The PDK used here is IHP SG13G2 with a modified .lib file: the timing, capacitance and power values were changed, while the .lef, .gds and wire RC files are unchanged. All results below are for the modified .lib, and differ from what the original PDK gives.

$ cat config.mk
export PLATFORM = ihp-sg13g2
export DESIGN_NAME = tlp_compl_arbiter
export DESIGN_NICKNAME = d
export VERILOG_FILES = /design/src/rtl/tlp_compl_arbiter_pkg.sv /design/src/rtl/tlp_compl_arbiter_rr_arbiter.sv /design/src/rtl/tlp_compl_arbiter.sv
export SDC_FILE = /design/constraint.sdc
export NUM_CORES = 1
export LEC_CHECK = 0
export ABC_AREA = 1
export BUFFER_PORTS_ARGS = -buffer_cell sg13g2_buf_2
export CORE_ASPECT_RATIO = 0.9
export CORE_MARGIN = 20
export CORE_UTILIZATION = 40
export CTS_CLUSTER_DIAMETER = 30
export DETAILED_ROUTE_END_ITERATION = 8
export LIB_FILES = /design/modified/sg13g2_stdcell_typ_1p20V_25C.lib
export PLACE_DENSITY = 0.69
export SETUP_SLACK_MARGIN = 0.5
export SYNTH_ARGS = -nofsm -noshare
export SYNTH_HDL_FRONTEND = slang
export SYNTH_SLANG_ARGS = --single-unit
$ cat constraint.sdc
create_clock -name clk -period 3.1 [get_ports clk]
set_clock_uncertainty 0.1 [all_clocks]
set_input_delay 0.62 -clock clk [delete_from_list [all_inputs] [get_ports clk]]
set_output_delay 0.62 -clock clk [all_outputs]
set_load 0.01 [all_outputs]
$ cat src/rtl/tlp_compl_arbiter_pkg.sv
// -----------------------------------------------------------------------------
// tlp_compl_arbiter_pkg
// Shared definitions for the completion arbiter: completion header field
// widths, completion status codes, the arbiter state type, the packed
// completion header record and a saturating counter helper.
// -----------------------------------------------------------------------------
package tlp_compl_arbiter_pkg;

  // Completion header field widths
  localparam int TC_W   = 3;
  localparam int ATTR_W = 2;
  localparam int LEN_W  = 10;
  localparam int RID_W  = 16;
  localparam int TAG_W  = 8;
  localparam int BE_W   = 8;
  localparam int ADDR_W = 7;
  localparam int CODE_W = 3;

  // Completion status codes
  localparam logic [CODE_W-1:0] CPL_SC = 3'b000;  // successful completion
  localparam logic [CODE_W-1:0] CPL_UR = 3'b001;  // unsupported request
  localparam logic [CODE_W-1:0] CPL_CA = 3'b100;  // completer abort

  typedef enum logic {
    ST_IDLE  = 1'b0,
    ST_OFFER = 1'b1
  } arb_state_e;

  typedef struct packed {
    logic [TC_W-1:0]   tc;
    logic [ATTR_W-1:0] attr;
    logic [LEN_W-1:0]  len;
    logic [RID_W-1:0]  rid;
    logic [TAG_W-1:0]  tag;
    logic [BE_W-1:0]   be;
    logic [ADDR_W-1:0] addr;
    logic [CODE_W-1:0] code;
  } cpl_hdr_t;

  // 8-bit increment that sticks at all-ones
  function automatic logic [7:0] sat_inc8(input logic [7:0] v);
    return (v == 8'hFF) ? v : v + 8'd1;
  endfunction

endpackage

$ cat src/rtl/tlp_compl_arbiter_rr_arbiter.sv
// -----------------------------------------------------------------------------
// rr_arbiter
// Combinational round-robin pick. Searches the request vector starting at the
// position after i_ptr (the last winner) and wrapping modulo N.
//   i_req   : request vector, one bit per requester
//   i_ptr   : index of the previous winner
//   o_gnt   : one-hot winner (all zero when no request)
//   o_idx   : binary index of the winner
//   o_valid : at least one request present
// -----------------------------------------------------------------------------
module rr_arbiter #(
  parameter int N = 3
) (
  input  logic [N-1:0]         i_req,
  input  logic [$clog2(N)-1:0] i_ptr,
  output logic [N-1:0]         o_gnt,
  output logic [$clog2(N)-1:0] o_idx,
  output logic                 o_valid
);

  localparam int PW = $clog2(N);

  int            w_cand;
  logic [PW-1:0] w_cidx;

  always_comb begin
    // NOTE: every output of a combinational block gets a default before any
    // conditional assignment, otherwise synthesis infers a latch.
    o_gnt   = '0;
    o_idx   = '0;
    o_valid = 1'b0;
    w_cand  = 0;
    w_cidx  = '0;
    // Offsets 1..N so the previous winner is considered last.
    for (int k = 1; k <= N; k++) begin
      w_cand = (int'(i_ptr) + k) % N;
      w_cidx = PW'(w_cand);
      if (!o_valid && i_req[w_cidx]) begin
        o_valid       = 1'b1;
        o_gnt[w_cidx] = 1'b1;
        o_idx         = w_cidx;
      end
    end
  end

endmodule

$ cat src/rtl/tlp_compl_arbiter.sv
// -----------------------------------------------------------------------------
// tlp_compl_arbiter
// Shares the single completion path of the TLP encoder between NUM_REQ
// completion sources. Round-robin grant in IDLE, latched header offered to the
// encoder in OFFER with a valid/ready handshake. Also handles the power-
// management turn-off acknowledge and discards offers on link-down/timeout.
//
// Ports
//   clk, reset            clock, asynchronous active-low reset
//   rq_req   [N]          per-requester request level (held until granted)
//   rq_gnt   [N]          one-hot combinational grant; header taken at edge
//   rq_tc/attr/len/rid/tag/be/addr/code  packed headers, slice i = requester i
//   req_compl             offer valid to encoder
//   tlp_encoder_ready     encoder accept
//   tenc_* / compl_code   registered header of the current offer
//   lnk_up                link up; offers dropped and grants held while low
//   cfg_to_turnoff        turn-off request (level or pulse)
//   cfg_to_turnoff_ok     one-cycle turn-off acknowledge
//   busy                  offer in flight
//   drop_cnt  [8]         saturating count of discarded offers
// -----------------------------------------------------------------------------
module tlp_compl_arbiter
  import tlp_compl_arbiter_pkg::*;
#(
  parameter int NUM_REQ = 3,
  parameter int TIMEOUT = 1024
) (
  input  logic                      clk,
  input  logic                      reset,

  input  logic [NUM_REQ-1:0]        rq_req,
  output logic [NUM_REQ-1:0]        rq_gnt,
  input  logic [TC_W*NUM_REQ-1:0]   rq_tc,
  input  logic [ATTR_W*NUM_REQ-1:0] rq_attr,
  input  logic [LEN_W*NUM_REQ-1:0]  rq_len,
  input  logic [RID_W*NUM_REQ-1:0]  rq_rid,
  input  logic [TAG_W*NUM_REQ-1:0]  rq_tag,
  input  logic [BE_W*NUM_REQ-1:0]   rq_be,
  input  logic [ADDR_W*NUM_REQ-1:0] rq_addr,
  input  logic [CODE_W*NUM_REQ-1:0] rq_code,

  output logic                      req_compl,
  input  logic                      tlp_encoder_ready,
  output logic [TC_W-1:0]           tenc_tc,
  output logic [ATTR_W-1:0]         tenc_attr,
  output logic [LEN_W-1:0]          tenc_len,
  output logic [RID_W-1:0]          tenc_rid,
  output logic [TAG_W-1:0]          tenc_tag,
  output logic [BE_W-1:0]           tenc_be,
  output logic [ADDR_W-1:0]         tenc_addr,
  output logic [CODE_W-1:0]         compl_code,

  input  logic                      lnk_up,
  input  logic                      cfg_to_turnoff,
  output logic                      cfg_to_turnoff_ok,
  output logic                      busy,
  output logic [7:0]                drop_cnt
);

  localparam int PW     = $clog2(NUM_REQ);
  localparam int WAIT_W = (TIMEOUT < 2) ? 1 : $clog2(TIMEOUT);
  // Last wait-count value before the offer is abandoned; the offer is visible
  // for exactly TIMEOUT cycles.
  localparam logic [WAIT_W-1:0] WAIT_LAST =
    (TIMEOUT == 0) ? '0 : WAIT_W'(TIMEOUT - 1);

  arb_state_e        r_state;
  logic [PW-1:0]     r_last;
  logic              r_pending;
  logic              r_to_armed;
  logic              r_ok;
  logic [7:0]        r_drop;
  logic [WAIT_W-1:0] r_wait;
  cpl_hdr_t          r_hdr;

  logic [NUM_REQ-1:0] w_arb_gnt;
  logic [PW-1:0]      w_arb_idx;
  logic               w_arb_valid;
  logic               w_to_rise;
  logic               w_grant_en;
  logic               w_accept;
  logic               w_link_drop;
  logic               w_timeout;
  cpl_hdr_t           w_hdr_arr [NUM_REQ];
  cpl_hdr_t           w_hdr_sel;

  rr_arbiter #(
    .N (NUM_REQ)
  ) u_rr (
    .i_req   (rq_req),
    .i_ptr   (r_last),
    .o_gnt   (w_arb_gnt),
    .o_idx   (w_arb_idx),
    .o_valid (w_arb_valid)
  );

  // Unpack each requester's header slices into one record per requester.
  for (genvar g = 0; g < NUM_REQ; g++) begin : g_hdr
    assign w_hdr_arr[g] = '{
      tc:   rq_tc  [g*TC_W   +: TC_W],
      attr: rq_attr[g*ATTR_W +: ATTR_W],
      len:  rq_len [g*LEN_W  +: LEN_W],
      rid:  rq_rid [g*RID_W  +: RID_W],
      tag:  rq_tag [g*TAG_W  +: TAG_W],
      be:   rq_be  [g*BE_W   +: BE_W],
      addr: rq_addr[g*ADDR_W +: ADDR_W],
      code: rq_code[g*CODE_W +: CODE_W]
    };
  end

  assign w_hdr_sel = w_hdr_arr[w_arb_idx];

  // A held-high turn-off level only counts once; it must be seen low again.
  assign w_to_rise = cfg_to_turnoff & r_to_armed;

  // Reset is included so the combinational grant is also zero while reset is
  // asserted. A turn-off arriving this cycle beats a new request.
  assign w_grant_en = reset & (r_state == ST_IDLE) & lnk_up & ~r_pending &
                      ~w_to_rise & w_arb_valid;

  assign w_accept    = (r_state == ST_OFFER) & tlp_encoder_ready;
  assign w_link_drop = (r_state == ST_OFFER) & ~lnk_up;
  assign w_timeout   = (r_state == ST_OFFER) & (TIMEOUT != 0) &
                       (r_wait == WAIT_LAST);

  always_ff @(posedge clk or negedge reset) begin
    if (!reset) begin
      r_state    <= ST_IDLE;
      r_last     <= PW'(NUM_REQ - 1);
      r_pending  <= 1'b0;
      r_to_armed <= 1'b1;
      r_ok       <= 1'b0;
      r_drop     <= '0;
      r_wait     <= '0;
      r_hdr      <= '0;
    end else begin
      // NOTE: state registers use non-blocking assignments so every register
      // samples the values from before this edge, independent of statement order.
      r_ok <= 1'b0;

      if (!cfg_to_turnoff) r_to_armed <= 1'b1;
      else if (w_to_rise)  r_to_armed <= 1'b0;

      // Acknowledge once no offer is in flight; an offer accepted at this
      // edge counts as returning to IDLE.
      if (r_pending && (r_state == ST_IDLE || w_accept)) begin
        r_ok      <= 1'b1;
        r_pending <= w_to_rise;
      end else if (w_to_rise) begin
        r_pending <= 1'b1;
      end

      case (r_state)
        ST_IDLE: begin
          if (w_grant_en) begin
            r_hdr   <= w_hdr_sel;
            r_last  <= w_arb_idx;
            r_wait  <= '0;
            r_state <= ST_OFFER;
          end
        end
        ST_OFFER: begin
          // Accept has priority over a simultaneous link-down or timeout.
          if (w_accept) begin
            r_state <= ST_IDLE;
          end else if (w_link_drop || w_timeout) begin
            r_drop  <= sat_inc8(r_drop);
            r_state <= ST_IDLE;
          end else begin
            r_wait <= r_wait + 1'b1;
          end
        end
        default: r_state <= ST_IDLE;
      endcase
    end
  end

  assign rq_gnt            = w_grant_en ? w_arb_gnt : '0;
  assign req_compl         = (r_state == ST_OFFER);
  assign busy              = (r_state == ST_OFFER);
  assign cfg_to_turnoff_ok = r_ok;
  assign drop_cnt          = r_drop;
  assign tenc_tc           = r_hdr.tc;
  assign tenc_attr         = r_hdr.attr;
  assign tenc_len          = r_hdr.len;
  assign tenc_rid          = r_hdr.rid;
  assign tenc_tag          = r_hdr.tag;
  assign tenc_be           = r_hdr.be;
  assign tenc_addr         = r_hdr.addr;
  assign compl_code        = r_hdr.code;

endmodule

$ cat ihp-sg13g2_excerpts/config.mk
# Excerpt of ihp-sg13g2/config.mk
# A value set with ?= is a default, which the design's own settings replace.
export DONT_USE_CELLS += \
sg13g2_lgcp_1 \
sg13g2_sighold \
sg13g2_slgcp_1 \
sg13g2_dfrbp_2
export MIN_ROUTING_LAYER    ?= Metal2
export MAX_ROUTING_LAYER    ?= Metal5
$ cat ihp-sg13g2_excerpts/tech.lef
# Excerpt of ihp-sg13g2/lef/sg13g2_tech.lef
LAYER Metal1
  TYPE ROUTING ;
  DIRECTION HORIZONTAL ;
  PITCH 0.42 ;
  WIDTH 0.16 ;
END Metal1
LAYER Metal2
  TYPE ROUTING ;
  DIRECTION VERTICAL ;
  PITCH 0.48 ;
  WIDTH 0.20 ;
END Metal2
LAYER Metal3
  TYPE ROUTING ;
  DIRECTION HORIZONTAL ;
  PITCH 0.42 ;
  WIDTH 0.20 ;
END Metal3
LAYER Metal4
  TYPE ROUTING ;
  DIRECTION VERTICAL ;
  PITCH 0.48 ;
  WIDTH 0.20 ;
END Metal4
LAYER Metal5
  TYPE ROUTING ;
  DIRECTION HORIZONTAL ;
  PITCH 0.42 ;
  WIDTH 0.20 ;
END Metal5
# Excerpt of ihp-sg13g2/lef/sg13g2_stdcell.lef
SITE CoreSite
  CLASS CORE ;
  SIZE 0.48 BY 3.78 ;
END CoreSite
$ cat ihp-sg13g2_excerpts/setRC.tcl
# Excerpt of ihp-sg13g2/setRC.tcl
# Resistance in kohm and capacitance in pF, per um of wire. Final timing uses extracted values instead.
set_layer_rc -layer Metal2 -resistance 2.53519E-03 -capacitance 1.69121E-04
set_layer_rc -layer Metal3 -resistance 1.54329E-03 -capacitance 1.82832E-04
set_layer_rc -layer Metal4 -resistance 6.31424E-04 -capacitance 1.66454E-04
set_layer_rc -layer Metal5 -resistance 6.84051E-04 -capacitance 8.57431E-05
set_wire_rc -signal -resistance 2.07259E-03 -capacitance 1.73072E-04
set_wire_rc -clock -resistance 2.48603E-03 -capacitance 1.44812E-04
$ cat ihp-sg13g2_excerpts/modified/cells.lib
/* Modified .lib (not the original IHP SG13G2 values) */
/* Excerpt of the modified library that the flow read. It holds, for a selection of cell families,
   the type with the most total area after synthesis of the first run. Some cells of the worst setup
   path after layout of the first run are included. Delay tables are given for some arcs of that
   path, cut to the rows and columns near its slews and loads. The other tables are samples, cut to
   their first index points. Everything else is left out. */
/* /design/modified/sg13g2_stdcell_typ_1p20V_25C.lib (modified) */
library (sg13g2_stdcell_typ_1p20V_25C) {
  delay_model : table_lookup;
  capacitive_load_unit (1,pf);
  leakage_power_unit : "1pW";
  time_unit : "1ns";
  voltage_unit : "1V";
  input_threshold_pct_fall : 50;
  input_threshold_pct_rise : 50;
  nom_voltage : 1.2;
  output_threshold_pct_fall : 50;
  output_threshold_pct_rise : 50;
  slew_lower_threshold_pct_fall : 20;
  slew_lower_threshold_pct_rise : 20;
  slew_upper_threshold_pct_fall : 80;
  slew_upper_threshold_pct_rise : 80;
  power_lut_template (POWER_7x7ds1) {
    variable_1 : input_transition_time;
    variable_2 : total_output_net_capacitance;
  }
  lu_table_template (TIMING_DELAY_7x7ds1) {
    variable_1 : input_net_transition;
    variable_2 : total_output_net_capacitance;
  }
  power_lut_template (passive_POWER_7x1ds1) {
    variable_1 : input_transition_time;
  }
  cell (sg13g2_a21oi_1) {
    area : 9.072;
    cell_leakage_power : 64.1071;
    pin (Y) {
      direction : "output";
      function : "!((A1*A2)+B1)";
      timing () {
        related_pin : "A1";
        timing_sense : negative_unate;
        timing_type : combinational;
        cell_fall (TIMING_DELAY_7x7ds1) {
          index_1 ("0.174, 0.3294, 0.6408");
          index_2 ("0.001, 0.0234, 0.039");
          values ( \
            "0.0738364, 0.181251, 0.239219", \
            "0.0953062, 0.230989, 0.298509", \
            "0.125275, 0.3052, 0.390413" \
          );
        }
      }
      internal_power () {
        related_pin : "B1";
        rise_power (POWER_7x7ds1) {
          index_1 ("0.0186, 0.0966");
          index_2 ("0.001, 0.0234, 0.039");
          values ( \
            "0.0015213, 0.00182483, 0.00179683", \
            "0.00148097, 0.00165601, 0.00168859" \
          );
        }
      }
    }
    pin (A1) {
      direction : "input";
      capacitance : 0.00304406;
    }
    pin (A2) {
      direction : "input";
      capacitance : 0.00307998;
    }
    pin (B1) {
      direction : "input";
      capacitance : 0.00290707;
    }
  }
  cell (sg13g2_buf_2) {
    area : 9.072;
    pin (X) {
      direction : "output";
      function : "A";
      timing () {
        related_pin : "A";
        timing_sense : positive_unate;
        timing_type : combinational;
        cell_fall (TIMING_DELAY_7x7ds1) {
          index_1 ("0.0186, 0.0966, 0.174");
          index_2 ("0.001, 0.0468");
          values ( \
            "0.0512801, 0.102957", \
            "0.0817561, 0.134525", \
            "0.101793, 0.156162" \
          );
        }
      }
    }
    pin (A) {
      direction : "input";
      capacitance : 0.00261926;
    }
  }
  cell (sg13g2_buf_4) {
    area : 14.5152;
    cell_leakage_power : 168.677;
    pin (X) {
      direction : "output";
      function : "A";
    }
    pin (A) {
      direction : "input";
      capacitance : 0.00370215;
    }
  }
  cell (sg13g2_dfrbpq_1) {
    area : 48.9888;
    cell_leakage_power : 342.046;
    pin (Q) {
      direction : "output";
      function : "IQ";
      timing () {
        related_pin : "CLK";
        timing_sense : non_unate;
        timing_type : rising_edge;
        cell_rise (TIMING_DELAY_7x7ds1) {
          index_1 ("0.0186, 0.0966");
          index_2 ("0.001, 0.0234");
          values ( \
            "0.161001, 0.228203", \
            "0.199699, 0.267493" \
          );
        }
      }
    }
    pin (CLK) {
      direction : "input";
      capacitance : 0.00276968;
      internal_power () {
        rise_power (passive_POWER_7x1ds1) {
          index_1 ("0.0186, 0.0966");
          values ( \
            "0.00773276, 0.00746235" \
          );
        }
      }
    }
    pin (D) {
      direction : "input";
      capacitance : 0.00141962;
    }
    pin (RESET_B) {
      direction : "input";
      capacitance : 0.00508666;
    }
    ff (IQ,IQN) {
      clear : "RESET_B'";
      clocked_on : "CLK";
      next_state : "D";
    }
  }
  cell (sg13g2_inv_1) {
    area : 5.4432;
    cell_leakage_power : 52.2927;
    pin (Y) {
      direction : "output";
      function : "!(A)";
      timing () {
        related_pin : "A";
        timing_sense : negative_unate;
        timing_type : combinational;
        cell_fall (TIMING_DELAY_7x7ds1) {
          index_1 ("0.0186, 0.0966");
          index_2 ("0.001, 0.0234, 0.039");
          values ( \
            "0.0163047, 0.0591615, 0.0874186", \
            "0.032541, 0.096637, 0.127495" \
          );
        }
      }
    }
    pin (A) {
      direction : "input";
      capacitance : 0.00329757;
    }
  }
  cell (sg13g2_nand2_1) {
    area : 7.2576;
    pin (Y) {
      direction : "output";
      function : "!(A*B)";
      timing () {
        related_pin : "A";
        timing_sense : negative_unate;
        timing_type : combinational;
        cell_rise (TIMING_DELAY_7x7ds1) {
          index_1 ("0.0186, 0.0966, 0.174");
          index_2 ("0.001, 0.0234, 0.039");
          values ( \
            "0.0188559, 0.072094, 0.10798", \
            "0.0362756, 0.107496, 0.144662", \
            "0.0449688, 0.135546, 0.17715" \
          );
        }
      }
    }
    pin (A) {
      direction : "input";
      capacitance : 0.00357855;
    }
    pin (B) {
      direction : "input";
      capacitance : 0.00369287;
    }
  }
  cell (sg13g2_nand3b_1) {
    area : 12.7008;
    cell_leakage_power : 88.7858;
    pin (Y) {
      direction : "output";
      function : "!(!A_N*B*C)";
      internal_power () {
        related_pin : "C";
        rise_power (POWER_7x7ds1) {
          index_1 ("0.0186, 0.0966");
          index_2 ("0.001, 0.0234, 0.039");
          values ( \
            "0.00232171, 0.00233786, 0.00230403", \
            "0.00212762, 0.00223928, 0.00222305" \
          );
        }
      }
    }
    pin (A_N) {
      direction : "input";
      capacitance : 0.00275597;
    }
    pin (B) {
      direction : "input";
      capacitance : 0.00368663;
    }
    pin (C) {
      direction : "input";
      capacitance : 0.0037074;
    }
  }
  cell (sg13g2_nor2_1) {
    area : 7.2576;
    pin (Y) {
      direction : "output";
      function : "!(A+B)";
      timing () {
        related_pin : "B";
        timing_sense : negative_unate;
        timing_type : combinational;
        cell_fall (TIMING_DELAY_7x7ds1) {
          index_1 ("0.0186, 0.0966, 0.174");
          index_2 ("0.001, 0.0234, 0.039");
          values ( \
            "0.0168928, 0.0567803, 0.0833225", \
            "0.0332613, 0.0922314, 0.121037", \
            "0.0419986, 0.118701, 0.152605" \
          );
        }
      }
    }
    pin (A) {
      direction : "input";
      capacitance : 0.00392248;
    }
    pin (B) {
      direction : "input";
      capacitance : 0.00376559;
    }
  }
  cell (sg13g2_nor2b_1) {
    area : 9.072;
    cell_leakage_power : 88.5754;
    pin (Y) {
      direction : "output";
      function : "!(A+!B_N)";
    }
    pin (A) {
      direction : "input";
      capacitance : 0.00377129;
    }
    pin (B_N) {
      direction : "input";
      capacitance : 0.00292305;
    }
  }
  cell (sg13g2_o21ai_1) {
    area : 9.072;
    cell_leakage_power : 70.9184;
    pin (Y) {
      direction : "output";
      function : "!((A1+A2)*B1)";
      timing () {
        related_pin : "A1";
        timing_sense : negative_unate;
        timing_type : combinational;
        cell_fall (TIMING_DELAY_7x7ds1) {
          index_1 ("0.0186, 0.0966, 0.174");
          index_2 ("0.001, 0.0234");
          values ( \
            "0.0352205, 0.107452", \
            "0.0556413, 0.134182", \
            "0.0683134, 0.156786" \
          );
        }
      }
    }
    pin (A1) {
      direction : "input";
      capacitance : 0.00438302;
    }
    pin (A2) {
      direction : "input";
      capacitance : 0.00434278;
    }
    pin (B1) {
      direction : "input";
      capacitance : 0.00417252;
    }
  }
  cell (sg13g2_xnor2_1) {
    area : 14.5152;
    cell_leakage_power : 105.174;
    pin (Y) {
      direction : "output";
      function : "!(A^B)";
      timing () {
        related_pin : "A";
        timing_sense : non_unate;
        timing_type : combinational;
        cell_rise (TIMING_DELAY_7x7ds1) {
          index_1 ("0.0186, 0.0966, 0.174");
          index_2 ("0.001, 0.0234, 0.039");
          values ( \
            "0.0446048, 0.15286, 0.226605", \
            "0.067189, 0.179238, 0.253281", \
            "0.0812187, 0.202021, 0.276703" \
          );
        }
      }
    }
    pin (A) {
      direction : "input";
      capacitance : 0.00680237;
    }
    pin (B) {
      direction : "input";
      capacitance : 0.00615686;
    }
  }
}
# results with the modified .lib
### After elaboration in Yosys (flattened, before gate mapping)

Index checks and enable logic that the tools add are counted.

* register bits after elaboration: 81
* input port bits: 179
* output and inout bits: 71

* add/subtract/negate cells: 5
* divide/modulo/power cells: 3
* order comparisons: 7
* eq/ne operators: 6
* mux-type cells: 38
* bitwise logic cells: 18
* reduce and logical (&&, ||, !) cells: 14

Operator list (number)
* $bmux 57 s2: 1
* $mux 57: 2
* $mod 32x3->32 const B: 3
* $mux 10: 3
* $pmux 10 s2: 1
* $mux 1: 17
* $mux 3: 4
* $add 10x1->10 const B: 1
* $eq 10x10->1 const B: 1
* $and 1x1->1: 9
* $lt 2x3->1 const B: 3
* $add 8x1->8 const B: 1
* $eq 8x8->1 const B: 1
* $add 2x2->3 const B: 2
* $bmux 1 s2: 3
* $demux 1 s2: 3
* $ge 2x1->1 const B: 3
* $logic_and 1x1->1: 6
* $mux 2: 3
* $ne 2x2->1 const B: 3
* $not 1->1: 6
* $or 3x3->3: 2
* $reduce_and 4->1: 1
* $add 2x1->3 const B: 1
* other kinds (9): 11

### Logic depth before layout (Yosys ltp)

Gate-level depths: netlist of the first run.

* word-level depth: 15
* mapped depth: 16
* mapped depth without buffers: 13

### By module

Synthesis of the first run repeated with hierarchy kept, for this count alone.

* cells, all modules: 626
* area total of the unflattened synthesis: 8608.7 um^2

Modules (own cells, without submodules)
* tlp_compl_arbiter: times used 1, cells an instance 579, area an instance 8225.9 um^2, sequential area each 3968.1 um^2
* rr_arbiter: times used 1, cells an instance 47, area an instance 382.8 um^2, sequential area each 0.0 um^2

### Worst setup path after synthesis of the first run

Ideal clock, no wire load.

* path kind: input port to output port
* from: input rq_req[0]
* to: output rq_gnt[2]
* data arrival time: 1.265 ns
* required time: 2.380 ns
* path slack: 1.115 ns
* cell stages on the path: 11
* buffers on the path: 3
* cell sequence: inv_1 > o21ai_1 > nor2_2 > inv_1 > nand2_1 > nor2_1 > nor2b_1 > buf_2 > buf_8 > buf_4 > a21oi_1

* word-level cells in the longest chain between the ends: 11

RTL lines
* start: declaration: line tlp_compl_arbiter.sv:31 `input logic [NUM_REQ-1:0] rq_req,`
* $bmux 1 s2: line tlp_compl_arbiter_rr_arbiter.sv:38 `if (!o_valid && i_req[w_cidx]) begin`
* $mux 1 (implied by the code): line tlp_compl_arbiter_rr_arbiter.sv:38
* $mux 1: line tlp_compl_arbiter_rr_arbiter.sv:38
* $logic_not 1->1: line tlp_compl_arbiter_rr_arbiter.sv:38
* $logic_and 1x1->1: line tlp_compl_arbiter_rr_arbiter.sv:38
* $mux 1: line tlp_compl_arbiter_rr_arbiter.sv:38
* $logic_not 1->1: line tlp_compl_arbiter_rr_arbiter.sv:38
* $logic_and 1x1->1: line tlp_compl_arbiter_rr_arbiter.sv:38
* $mux 1: line tlp_compl_arbiter_rr_arbiter.sv:38
* $and 1x1->1: line tlp_compl_arbiter.sv:119 `~w_to_rise & w_arb_valid;`
* $mux 3 (*): line tlp_compl_arbiter.sv:178 `assign rq_gnt = w_grant_en ? w_arb_gnt : '0;`
* end: declaration: line tlp_compl_arbiter.sv:32 `output logic [NUM_REQ-1:0] rq_gnt,`

Mark *: on every way between the ends. The rest lies on a longest branch, timed or not. The select of a mux whose other input is x is not followed.

### Worst setup path after layout of the first run

Ends and elaborated chain as after synthesis.

### The excerpt's cells in the synthesized netlist of the first run

Cells by type
* dfrbpq_1: number 81, total area 3968.1 um^2
* nand3b_1: number 57, total area 723.9 um^2
* nand2_1: number 92, total area 667.7 um^2
* a21oi_1: number 61, total area 553.4 um^2
* nor2b_1: number 61, total area 553.4 um^2
* buf_4: number 14, total area 203.2 um^2
* nor2_1: number 22, total area 159.7 um^2
* inv_1: number 22, total area 119.8 um^2
* xnor2_1: number 6, total area 87.1 um^2
* o21ai_1: number 9, total area 81.6 um^2
* buf_2: number 8, total area 72.6 um^2
* types not in the excerpt (14): number 188, total area 1783.5 um^2
* total: number 621, total area 8974.0 um^2

### Cell delays on the worst setup path of the routed design of the first run

With extracted wires. A load is pins plus wire; the timer also models wire resistance, so a delay can differ from the table's value at that load.

* path kind: input port to output port
* arrival at the input port: 0.6200 ns

Arcs
* buf_2: timing arc A -> X, transitions fall -> fall, input wire delay 0.0000 ns, input transition 0.0001 ns, fanout 3, load capacitance 0.0125 pF, arc delay 0.0569 ns, output arrival 0.6770 ns
* inv_1: timing arc A -> Y, transitions fall -> rise, input wire delay 0.0001 ns, input transition 0.0259 ns, fanout 3, load capacitance 0.0161 pF, arc delay 0.0551 ns, output arrival 0.7322 ns
* o21ai_1: timing arc A1 -> Y, transitions rise -> fall, input wire delay 0.0001 ns, input transition 0.0592 ns, fanout 1, load capacitance 0.0082 pF, arc delay 0.0701 ns, output arrival 0.8024 ns
* nor2_2: timing arc B -> Y, transitions fall -> rise, input wire delay 0.0001 ns, input transition 0.0516 ns, fanout 2, load capacitance 0.0136 pF, arc delay 0.0626 ns, output arrival 0.8651 ns
* inv_1: timing arc A -> Y, transitions rise -> fall, input wire delay 0.0001 ns, input transition 0.0583 ns, fanout 2, load capacitance 0.0091 pF, arc delay 0.0439 ns, output arrival 0.9091 ns
* nand2_1: timing arc A -> Y, transitions fall -> rise, input wire delay 0.0001 ns, input transition 0.0331 ns, fanout 2, load capacitance 0.0098 pF, arc delay 0.0444 ns, output arrival 0.9536 ns
* nor2_1: timing arc B -> Y, transitions rise -> fall, input wire delay 0.0001 ns, input transition 0.0453 ns, fanout 1, load capacitance 0.0042 pF, arc delay 0.0292 ns, output arrival 0.9828 ns
* nor2b_1: timing arc A -> Y, transitions fall -> rise, input wire delay 0.0000 ns, input transition 0.0243 ns, fanout 7, load capacitance 0.0396 pF, arc delay 0.2025 ns, output arrival 1.1854 ns
* a21oi_1: timing arc A1 -> Y, transitions rise -> fall, input wire delay 0.0007 ns, input transition 0.2579 ns, fanout 2, load capacitance 0.0148 pF, arc delay 0.1607 ns, output arrival 1.3468 ns
* buf_2: timing arc A -> X, transitions fall -> fall, input wire delay 0.0002 ns, input transition 0.1198 ns, fanout 1, load capacitance 0.0163 pF, arc delay 0.1054 ns, output arrival 1.4524 ns

* data arrival time: 1.4528 ns
* required time: 2.3800 ns
* path slack: 0.9272 ns

# results with the modified .lib
==> flow_summary.toml, run 1 <==
[finish]
postLayoutCoreUtil = 0.5665
multi_input_logic_area_sq_mm = 0.004394
share_of_layout_cells_above_drive_strength_1 = 0.3236
register_area_sq_mm = 0.003968
layout.filler_cells = 1243
area_growth_syn_to_layout_pct = 35.24
finalInstanceArea_sq_mm = 0.01214
layout.cells.non_filler = 927
num-nets-final = 1093
insertedDiodeCount = 0

[sta]
fanout_violations = 1
fin_hold_ws_ns = 0.1875
final_max_slew_viol_count = 0
maxSlewHeadroom = 0.8809
report.final.setup_viol = 0
clock.fmax_mhz = 460.2
unrepaired_setup_endpoints_after_global_routing = "no"
worst-slew-pin-transition_ns = 0.2987
min_period_ns = 2.173
finalHoldViolCount = 0
final.setup.tns_ns = 0
final.period_utilization = 0.7009
timing.final.ws_setup_ns = 0.9272

[clock_tree]
cts.sink_count = 81
worst_setup_hold_path_clk_slew_ns = 0.02
cts_hold_repair.buffers = 0
tritoncts = "built"
count_of_cells_resized_by_post_cts_repair = 0
cts_max_path_buffers = 2
cts_made_buffers = 17
postCtsSetupRepairBufs = 0
clk-insertion-delay-late_ns = 0.24
cts_htree_levels = 4
ctsRootBufferMaster = "buf_8"

[global_routing]
grt_antenna_before_repair = 0
grt_max_degree = 17
grt.overflow.total = 0
grt_first_pass_wirelength_mm = 39.40
total_routing_resource_utilization_after_global_routing = 0.09744
grt_pass1_vias = 5584

[critical_path]
crit_path_start = "rq_req[0]"
critical_path.endpoint_type = "output pin"
worstPathCellList = "buf_2, inv_1, o21ai_1, nor2_2, inv_1, nand2_1, nor2_1, nor2b_1, a21oi_1, buf_2"
critical_path_peak_fanout = 7
worst_r2r_startpoint = "r_last[1]$_DFFE_PN1P_"
cp_slowest_stage_delay_ns = 0.20
critPathLaunchType = "input pin"
crit_path_top_delay_cell = "nor2b_1"
critical_path_arrival_ns = 1.45
path_class = "in2out"
required_ns = 2.38

[outcome]
violations_in_the_final_reports = "max-fanout violations"
outcome = "complete, but fails checks"

[synth]
post_synth_instance_area_sq_mm = 0.008974
synth.ff_latch_count = 81
yosys_most_used_dff = "dfrbpq_1"
synthesis.instances = 621
ys_types = 25
synthesis.nets = 800
seq_area_frac_synth = 0.4422
yosys_warnings = 1
syn-mean-instance-area_sq_um = 14.45

[placement]
gp_routability_congestion = 0.6432
dp_area_sq_mm = 0.01125
post-place-cells = 895
dpl.hpwl_mm = 22.15
portBuffers = 249
place_ws_ns = 0.8848

[routing]
route.detailed.wl_per_inst_um = 28.33
drtPass1Iterations = 4
drc_violation_count_after_routing = 0
vias_per_cell = 5.584
ant_nets = 0
first_iter_violations = 199
via_count = 5176
routed_wirelength_mm = 26.26

[die]
inserted_tap_cell_count = 0
fp.coreArea_sq_mm = 0.02142
floorplan.rows = 36
floorplan.io_pins = 250
fp.dieH_um = 182.1
die_area_sq_mm = 0.03603
start_util = 0.4189
fp.dieW_um = 197.9

[power]
peakVddDrop_uv = 5764
totalPowerFinal_mw = 4.378
p_per_area_mw_per_mm2 = 360.7
leakage_power_nw = 342.4

[job]
timing.max_cap.violations = 0

[worst_hold_path]
hold_path_class = "reg2reg"
min-delay-start = "drop_cnt[2]$_DFFE_PN0P_"
[critical path: cells and delay by family]
kind	cells	cell delay, ns
simple gates	4	0.33
buf+inv	4	0.27
compound gates	2	0.23
[area by class of cell]
cell class | count | share of cell area
clock buffer | 32 | 0.07296
sequential | 81 | 0.3270
multi-input combinational | 473 | 0.3621
inverter | 23 | 0.01046
timing repair buffer | 318 | 0.2275
[placed cells by master (no fill, tap or decap), types with 2 or more instances in the layout]
| cell type | count |
|---|---|
| buf_1 | 68 |
| nand2b_1 | 59 |
| nor2b_1 | 61 |
| buf_2 | 265 |
| nand2_1 | 92 |
| buf_16 | 16 |
| nand3b_1 | 57 |
| nor3_2 | 4 |
| nor2_2 | 5 |
| nand2_2 | 8 |
| nor3_1 | 11 |
| xnor2_1 | 6 |
| inv_1 | 22 |
| nand3_1 | 72 |
| o21ai_1 | 9 |
| a21o_1 | 2 |
| nor2_1 | 22 |
| a21oi_1 | 61 |
| dfrbpq_1 | 81 |
[cells by family (layout without fill, tap and decap cells)]
logic type,Yosys count,in the layout,share of synthesized area
buffers and inverters,67,373,0.06814
AND/OR/NAND/NOR,393,393,0.4036
AO/OA/AOI/OAI,73,73,0.07480
flip-flops,81,81,0.4422
XOR/XNOR,7,7,0.01132
[routing by layer]
metal,global-route usage,up-vias,wire length [um]
Metal4,0.002328,0,615
Metal5,0,-,0
Metal1,-,2718,-
Metal3,0.1631,106,12200
Metal2,0.2317,2352,13450
[registers in the layout (all words and copies together), names as in the netlist, 3 cells and up]
name and count:
tenc_len 10, tenc_tag 8, tenc_rid 16, compl_code 3
drop_cnt 8, tenc_tc 3, tenc_addr 7, tenc_be 8
r_wait 10
[cells in the mapped netlist, types with 2 or more instances]
cell,number,share of area
dfrbpq_1,81,0.44
a21o_1,2,0.0028
a21oi_1,61,0.062
buf_8,3,0.0079
nor3_2,4,0.0073
buf_1,19,0.015
buf_4,14,0.023
nand2b_1,59,0.060
nand3b_1,57,0.081
nand2_1,92,0.074
o21ai_1,9,0.0091
nand3_1,72,0.073
xnor2_1,6,0.0097
nor2_2,5,0.0061
inv_1,22,0.013
nor2_1,22,0.018
nor2b_1,61,0.062
nand2_2,8,0.0097
nor3_1,11,0.011
buf_2,8,0.0081
[power breakdown]
part           switching, mW  total (mW)  internal [mW]
combinational           1.03        1.71          0.679
clock                  0.345        1.12          0.774
sequential             0.169        1.55           1.38
[final timing paths]
path	slack [ns]	to	depth (start not counted)
hold reg to reg	0.19	drop_cnt[2]$_DFFE_PN0P_	2
min in group asynchronous	0.48	tenc_tag[1]$_DFFE_PN0P_	1
setup / recovery	0.93	rq_gnt[2]	10
hold / removal	0.19	drop_cnt[2]$_DFFE_PN0P_	2
setup reg to reg	1.19	tenc_attr[1]$_DFFE_PN0P_	14
max in group asynchronous	1.58	tenc_be[4]$_DFFE_PN0P_	5
No activity file was read; power rests on OpenSTA's default activity.
==> run 2: changes to the inputs <==
- clock period: 3.1 -> 2.2 ns (I/O delays scaled with it)
# results with the modified .lib
==> flow_summary.toml, run 2 (synthesis results as in run 1) <==
[sta]
clock.fmax_mhz = 599.1
timing.final.ws_setup_ns = 0.5309
final.setup.tns_ns = 0
maxSlewHeadroom = 0.8855
report.final.setup_viol = 0
fanout_violations = 1
worst-slew-pin-transition_ns = 0.2870
finalHoldViolCount = 0
unrepaired_setup_endpoints_after_global_routing = "yes"
final.period_utilization = 0.7587
final_max_slew_viol_count = 0
min_period_ns = 1.669

[finish]
area_growth_syn_to_layout_pct = 38.37
insertedDiodeCount = 0
num-nets-final = 1118
share_of_layout_cells_above_drive_strength_1 = 0.3435
most-common-layout-cells = "buf_2 (278), nand2_1 (90), dfrbpq_1 (79)"
largest_register_ff_count = 16
final_common_cell = "buf_2"
layout.filler_cells = 1211

[critical_path]
worstPathCellList = "nand2_2, inv_1, nand2_2, o21ai_1, nor2_2, nand2_2, nor3_2, nor2_2, nor2_2, buf_2"
regToRegEndpoint = "tenc_len[9]$_DFFE_PN0P_"
required_ns = 1.66
path_class = "reg2out"
critical_path_peak_fanout = 5
critical_path.endpoint_type = "output pin"
crit_path_top_delay_cell = "dfrbpq_2"
regToRegSetupSlack_ns = 0.59
cp_slowest_stage_delay_ns = 0.20
critical_path_arrival_ns = 1.13
critPathLaunchType = "flip-flop"
worst_r2r_startpoint = "r_last[1]$_DFFE_PN1P_"
reg2reg_depth = 13

[die]
inserted_tap_cell_count = 0
start_util = 0.4189
fp.dieH_um = 182.1
floorplan.rows = 36
fp.dieW_um = 197.9
fp.coreArea_sq_mm = 0.02142
die_area_sq_mm = 0.03603
floorplan.io_pins = 250

[power]
p_per_area_mw_per_mm2 = 510.0
peakVddDrop_uv = 9156
leakage_power_nw = 336.6

[outcome]
outcome = "complete, but fails checks"
violations_in_the_final_reports = "max-fanout violations"

[global_routing]
total_routing_resource_utilization_after_global_routing = 0.09669
grt_max_degree = 17
grt_first_pass_wirelength_mm = 39.57
grt_antenna_before_repair = 0
grt_pass1_vias = 5664
grt.overflow.total = 0

[clock_tree]
cts_max_path_buffers = 2
ctsRootBufferMaster = "buf_8"
clk-insertion-delay-late_ns = 0.24
cts.sink_count = 81
tritoncts = "built"
cts_made_buffers = 17
cts_htree_levels = 4
worst_setup_hold_path_clk_slew_ns = 0.02

[routing]
drtPass1Iterations = 4
vias_per_cell = 5.514
route.detailed.wl_per_inst_um = 28.07
ant_nets = 0
drc_violation_count_after_routing = 0
first_iter_violations = 288
via_count = 5249
routed_wirelength_mm = 26.72

[worst_hold_path]
min_to = "cfg_to_turnoff_ok$_DFF_PN0_"
hold-path-cell-count = 2
hold_path_class = "reg2reg"
min-delay-start = "r_pending$_DFFE_PN0P_"

[placement]
dpl.hpwl_mm = 22.20
place_ws_ns = 0.2961
portBuffers = 249
gp_routability_congestion = 0.6337

[job]
timing.max_cap.violations = 0
run 2: cell types whose count changed in the layout (fill, tap and decap cells not counted), sizes merged:
cell,delta
buf,+25
run 2: per-stage QoR:
step	hold slack, ns	total power [mW]	cell area [sq um]	instances	util
final	0.1842	6.333	12420	952	0.5796
after detailed placement	0.1787	4.655	11350	904	0.5297
after global placement	0.1750	4.581	11350	904	0.5297
after global routing	0.1748	6.730	12420	952	0.5796
after CTS	0.1730	6.296	12290	942	0.5738
after floorplan	0.1602	3.740	8974	621	-
run 2: power breakdown:
group | total [mW] | internal [mW] | switching, mW
Clock | 1.59 | 1.09 | 0.496
Sequential | 2.19 | 1.95 | 0.242
Combinational | 2.56 | 1.06 | 1.49
Total | 6.33 | 4.10 | 2.23
run 2: what timing repair did:
item / 4_1_cts / 5_1_grt
setup buffers: 6 / 10
pin swaps: 3 / 7
hold buffers: 0 / 0
endpoints found under the setup margin: 39 / 52
resized for setup: 4 / 12
cloned: 0 / 0
run 2: worst max-delay path by stage:
stage | end | depth (start not counted) | slack [ns] | startpoint
floorplan | rq_gnt[2] | 11 | 0.57 | rq_req[0]
global placement | tenc_addr[0]$_DFFE_PN0P_ | 14 | 0.38 | rq_req[0]
detailed placement | tenc_len[6]$_DFFE_PN0P_ | 14 | 0.30 | rq_req[0]
CTS | rq_gnt[1] | 9 | 0.51 | r_last[1]$_DFFE_PN1P_
global route | rq_gnt[1] | 10 | 0.46 | r_last[0]$_DFFE_PN0P_
finish | rq_gnt[1] | 10 | 0.53 | r_last[1]$_DFFE_PN1P_
run 2: metal layers:
metal / GRT usage / up-vias / routed length [um]
Metal1: - / 2764 / -
Metal2: 0.2256 / 2368 / 13650
Metal3: 0.1657 / 117 / 12460
Metal4: 0.001715 / 0 / 605
Metal5: 0 / - / 0
run 2: cell type report:
class | instances | area (sq um) | area share
Clock buffer | 32 | 885.4 | 0.07130
Inverter | 23 | 127.0 | 0.01023
Multi-Input combinational cell | 473 | 4429 | 0.3567
Sequential cell | 81 | 3972 | 0.3198
Timing Repair Buffer | 343 | 3005 | 0.2420
run 2: critical path, delay by kind of cell (launching register included):
| kind | cells | cell delay [ns] |
|---|---|---|
| DFF | 1 | 0.20 |
| AOI/OAI and AO/OA | 1 | 0.06 |
| buffers and inverters | 2 | 0.14 |
| and+or+nand+nor | 7 | 0.50 |
==> run 3: changes to the inputs <==
- clock period: 2.2 -> 1.6 ns (I/O delays scaled with it)
# results with the modified .lib
==> flow_summary.toml, run 3 (synthesis results as in run 1) <==
[die]
start_util = 0.4189
fp.dieH_um = 182.1
die_area_sq_mm = 0.03603
inserted_tap_cell_count = 0
fp.coreArea_sq_mm = 0.02142
fp.dieW_um = 197.9
floorplan.rows = 36
floorplan.io_pins = 250

[global_routing]
grt_first_pass_wirelength_mm = 41.30
grt.overflow.total = 0
total_routing_resource_utilization_after_global_routing = 0.1003
grt_max_degree = 17
grt_antenna_before_repair = 0
grt_pass1_vias = 5847

[sta]
clock.fmax_mhz = 656.9
fanout_violations = 1
maxSlewHeadroom = 0.9154
final_max_slew_viol_count = 0
fin_hold_ws_ns = 0.06900
worst-slew-pin-transition_ns = 0.2120
min_period_ns = 1.522
unrepaired_setup_endpoints_after_global_routing = "yes"
report.final.setup_viol = 0
finalHoldViolCount = 0
final.period_utilization = 0.9514
final.setup.tns_ns = 0

[clock_tree]
cts.sink_count = 81
cts_htree_levels = 4
cts_made_buffers = 17
tritoncts = "built"
ctsRootBufferMaster = "buf_8"
cts_max_path_buffers = 2
worst_setup_hold_path_clk_slew_ns = 0.02
clk-insertion-delay-late_ns = 0.24

[routing]
routed_wirelength_mm = 27.94
ant_nets = 0
via_count = 5508
vias_per_cell = 5.481
drtPass1Iterations = 4
route.detailed.wl_per_inst_um = 27.80
drc_violation_count_after_routing = 0
first_iter_violations = 273

[placement]
gp_routability_congestion = 0.6220
dp_area_sq_mm = 0.01169
portBuffers = 249
dpl.hpwl_mm = 22.09

[critical_path]
critical_path_peak_fanout = 4
regToRegSetupSlack_ns = 0.16
critical_path.endpoint_type = "output pin"
reg2reg_depth = 15
regToRegEndpoint = "tenc_be[0]$_DFFE_PN0P_"
required_ns = 1.18
critPathLaunchType = "flip-flop"
worst_r2r_startpoint = "r_last[1]$_DFFE_PN1P_"
path_class = "reg2out"
critical_path_arrival_ns = 1.10

[outcome]
outcome = "complete, but fails checks"
violations_in_the_final_reports = "max-fanout violations"

[power]
leakage_power_nw = 314.6
peakVddDrop_uv = 10260
p_per_area_mw_per_mm2 = 693.1

[finish]
num-nets-final = 1171
finalInstanceArea_sq_mm = 0.01366
multi_input_logic_area_sq_mm = 0.004605
area_growth_syn_to_layout_pct = 52.26
layout.filler_cells = 1136
final_common_cell = "buf_2"
most-common-layout-cells = "buf_2 (293), dfrbpq_1 (74), buf_1 (73)"
share_of_layout_cells_above_drive_strength_1 = 0.4308
insertedDiodeCount = 0
register_area_sq_mm = 0.003981
largest_register_ff_count = 16

[worst_hold_path]
min-delay-start = "cfg_to_turnoff"
hold_path_class = "in2reg"
hold-path-cell-count = 1
min_to = "r_to_armed$_DFFE_PN1P_"

[job]
timing.max_cap.violations = 0
-- run 3: cell count changes in the layout (fill, tap and decap cells not counted), moves of 6 or more --
cell     before  now
nand2_1      90   66
a21oi_2       1   10
nand2_2      10   34
a21oi_1      60   51
buf_8         2   38
inv_1        22   16
buf_2       278  293
-- run 3: timing repair --
item	4_1_cts	5_1_grt
pin swaps	14	14
gates resized for setup	76	48
setup endpoints to repair	89	80
setup buffers	34	20
hold buffers	0	0
-- run 3: area by class of cell --
class / count / area share
clock buffers: 32 / 0.06480
inverters: 23 / 0.01115
multi-input cells: 473 / 0.3370
flip-flops and latches: 81 / 0.2913
repair buffers: 396 / 0.2957
-- run 3: worst max-delay path by stage --
stage / start / end / slack (ns)
floorplan: rq_req[0] / rq_gnt[2] / 0.29
global placement: reset / tenc_len[9]$_DFFE_PN0P_ / 0.07
detailed placement: reset / tenc_len[9]$_DFFE_PN0P_ / 0.05
CTS: r_last[1]$_DFFE_PN1P_ / rq_gnt[1] / 0.08
global route: r_last[1]$_DFFE_PN1P_ / rq_gnt[1] / 0.008
finish: r_last[1]$_DFFE_PN1P_ / rq_gnt[1] / 0.08
-- run 3: per-stage QoR --
step / utilization / std cells / total power, mW / setup slack (ns)
2_1_floorplan: - / 621 / 5.420 / 0.2874
3_3_place_gp: 0.5458 / 919 / 6.466 / 0.07135
3_5_place_dp: 0.5458 / 919 / 6.560 / 0.04568
4_1_cts: 0.6180 / 985 / 9.351 / 0.08247
5_1_grt: 0.6378 / 1005 / 9.995 / 0.007829
6_report: 0.6378 / 1005 / 9.471 / 0.07776
-- run 3: power breakdown --
part / total, mW / switching (mW) / internal [mW]
Clock: 2.21 / 0.707 / 1.50
Sequential: 3.01 / 0.332 / 2.68
Combinational: 4.25 / 2.20 / 2.05
-- run 3: per-layer routing --
layer	vias up	GRT usage	wire length (um)
Metal5	-	0	93
Metal4	4	0.001225	700
Metal3	118	0.1689	12930
Metal2	2520	0.2383	14210
Metal1	2866	-	-
-- run 3: critical path, stage by stage, from the launching register on --
cell and delay [ns]:
dfrbpq_2 0.21, nand2_2 0.09, buf_4 0.08, o21ai_1 0.09, nor2_2 0.05, inv_2 0.03, nand3_1 0.08, nand2_2 0.04
nor2_1 0.04, nor2_2 0.07, buf_2 0.09
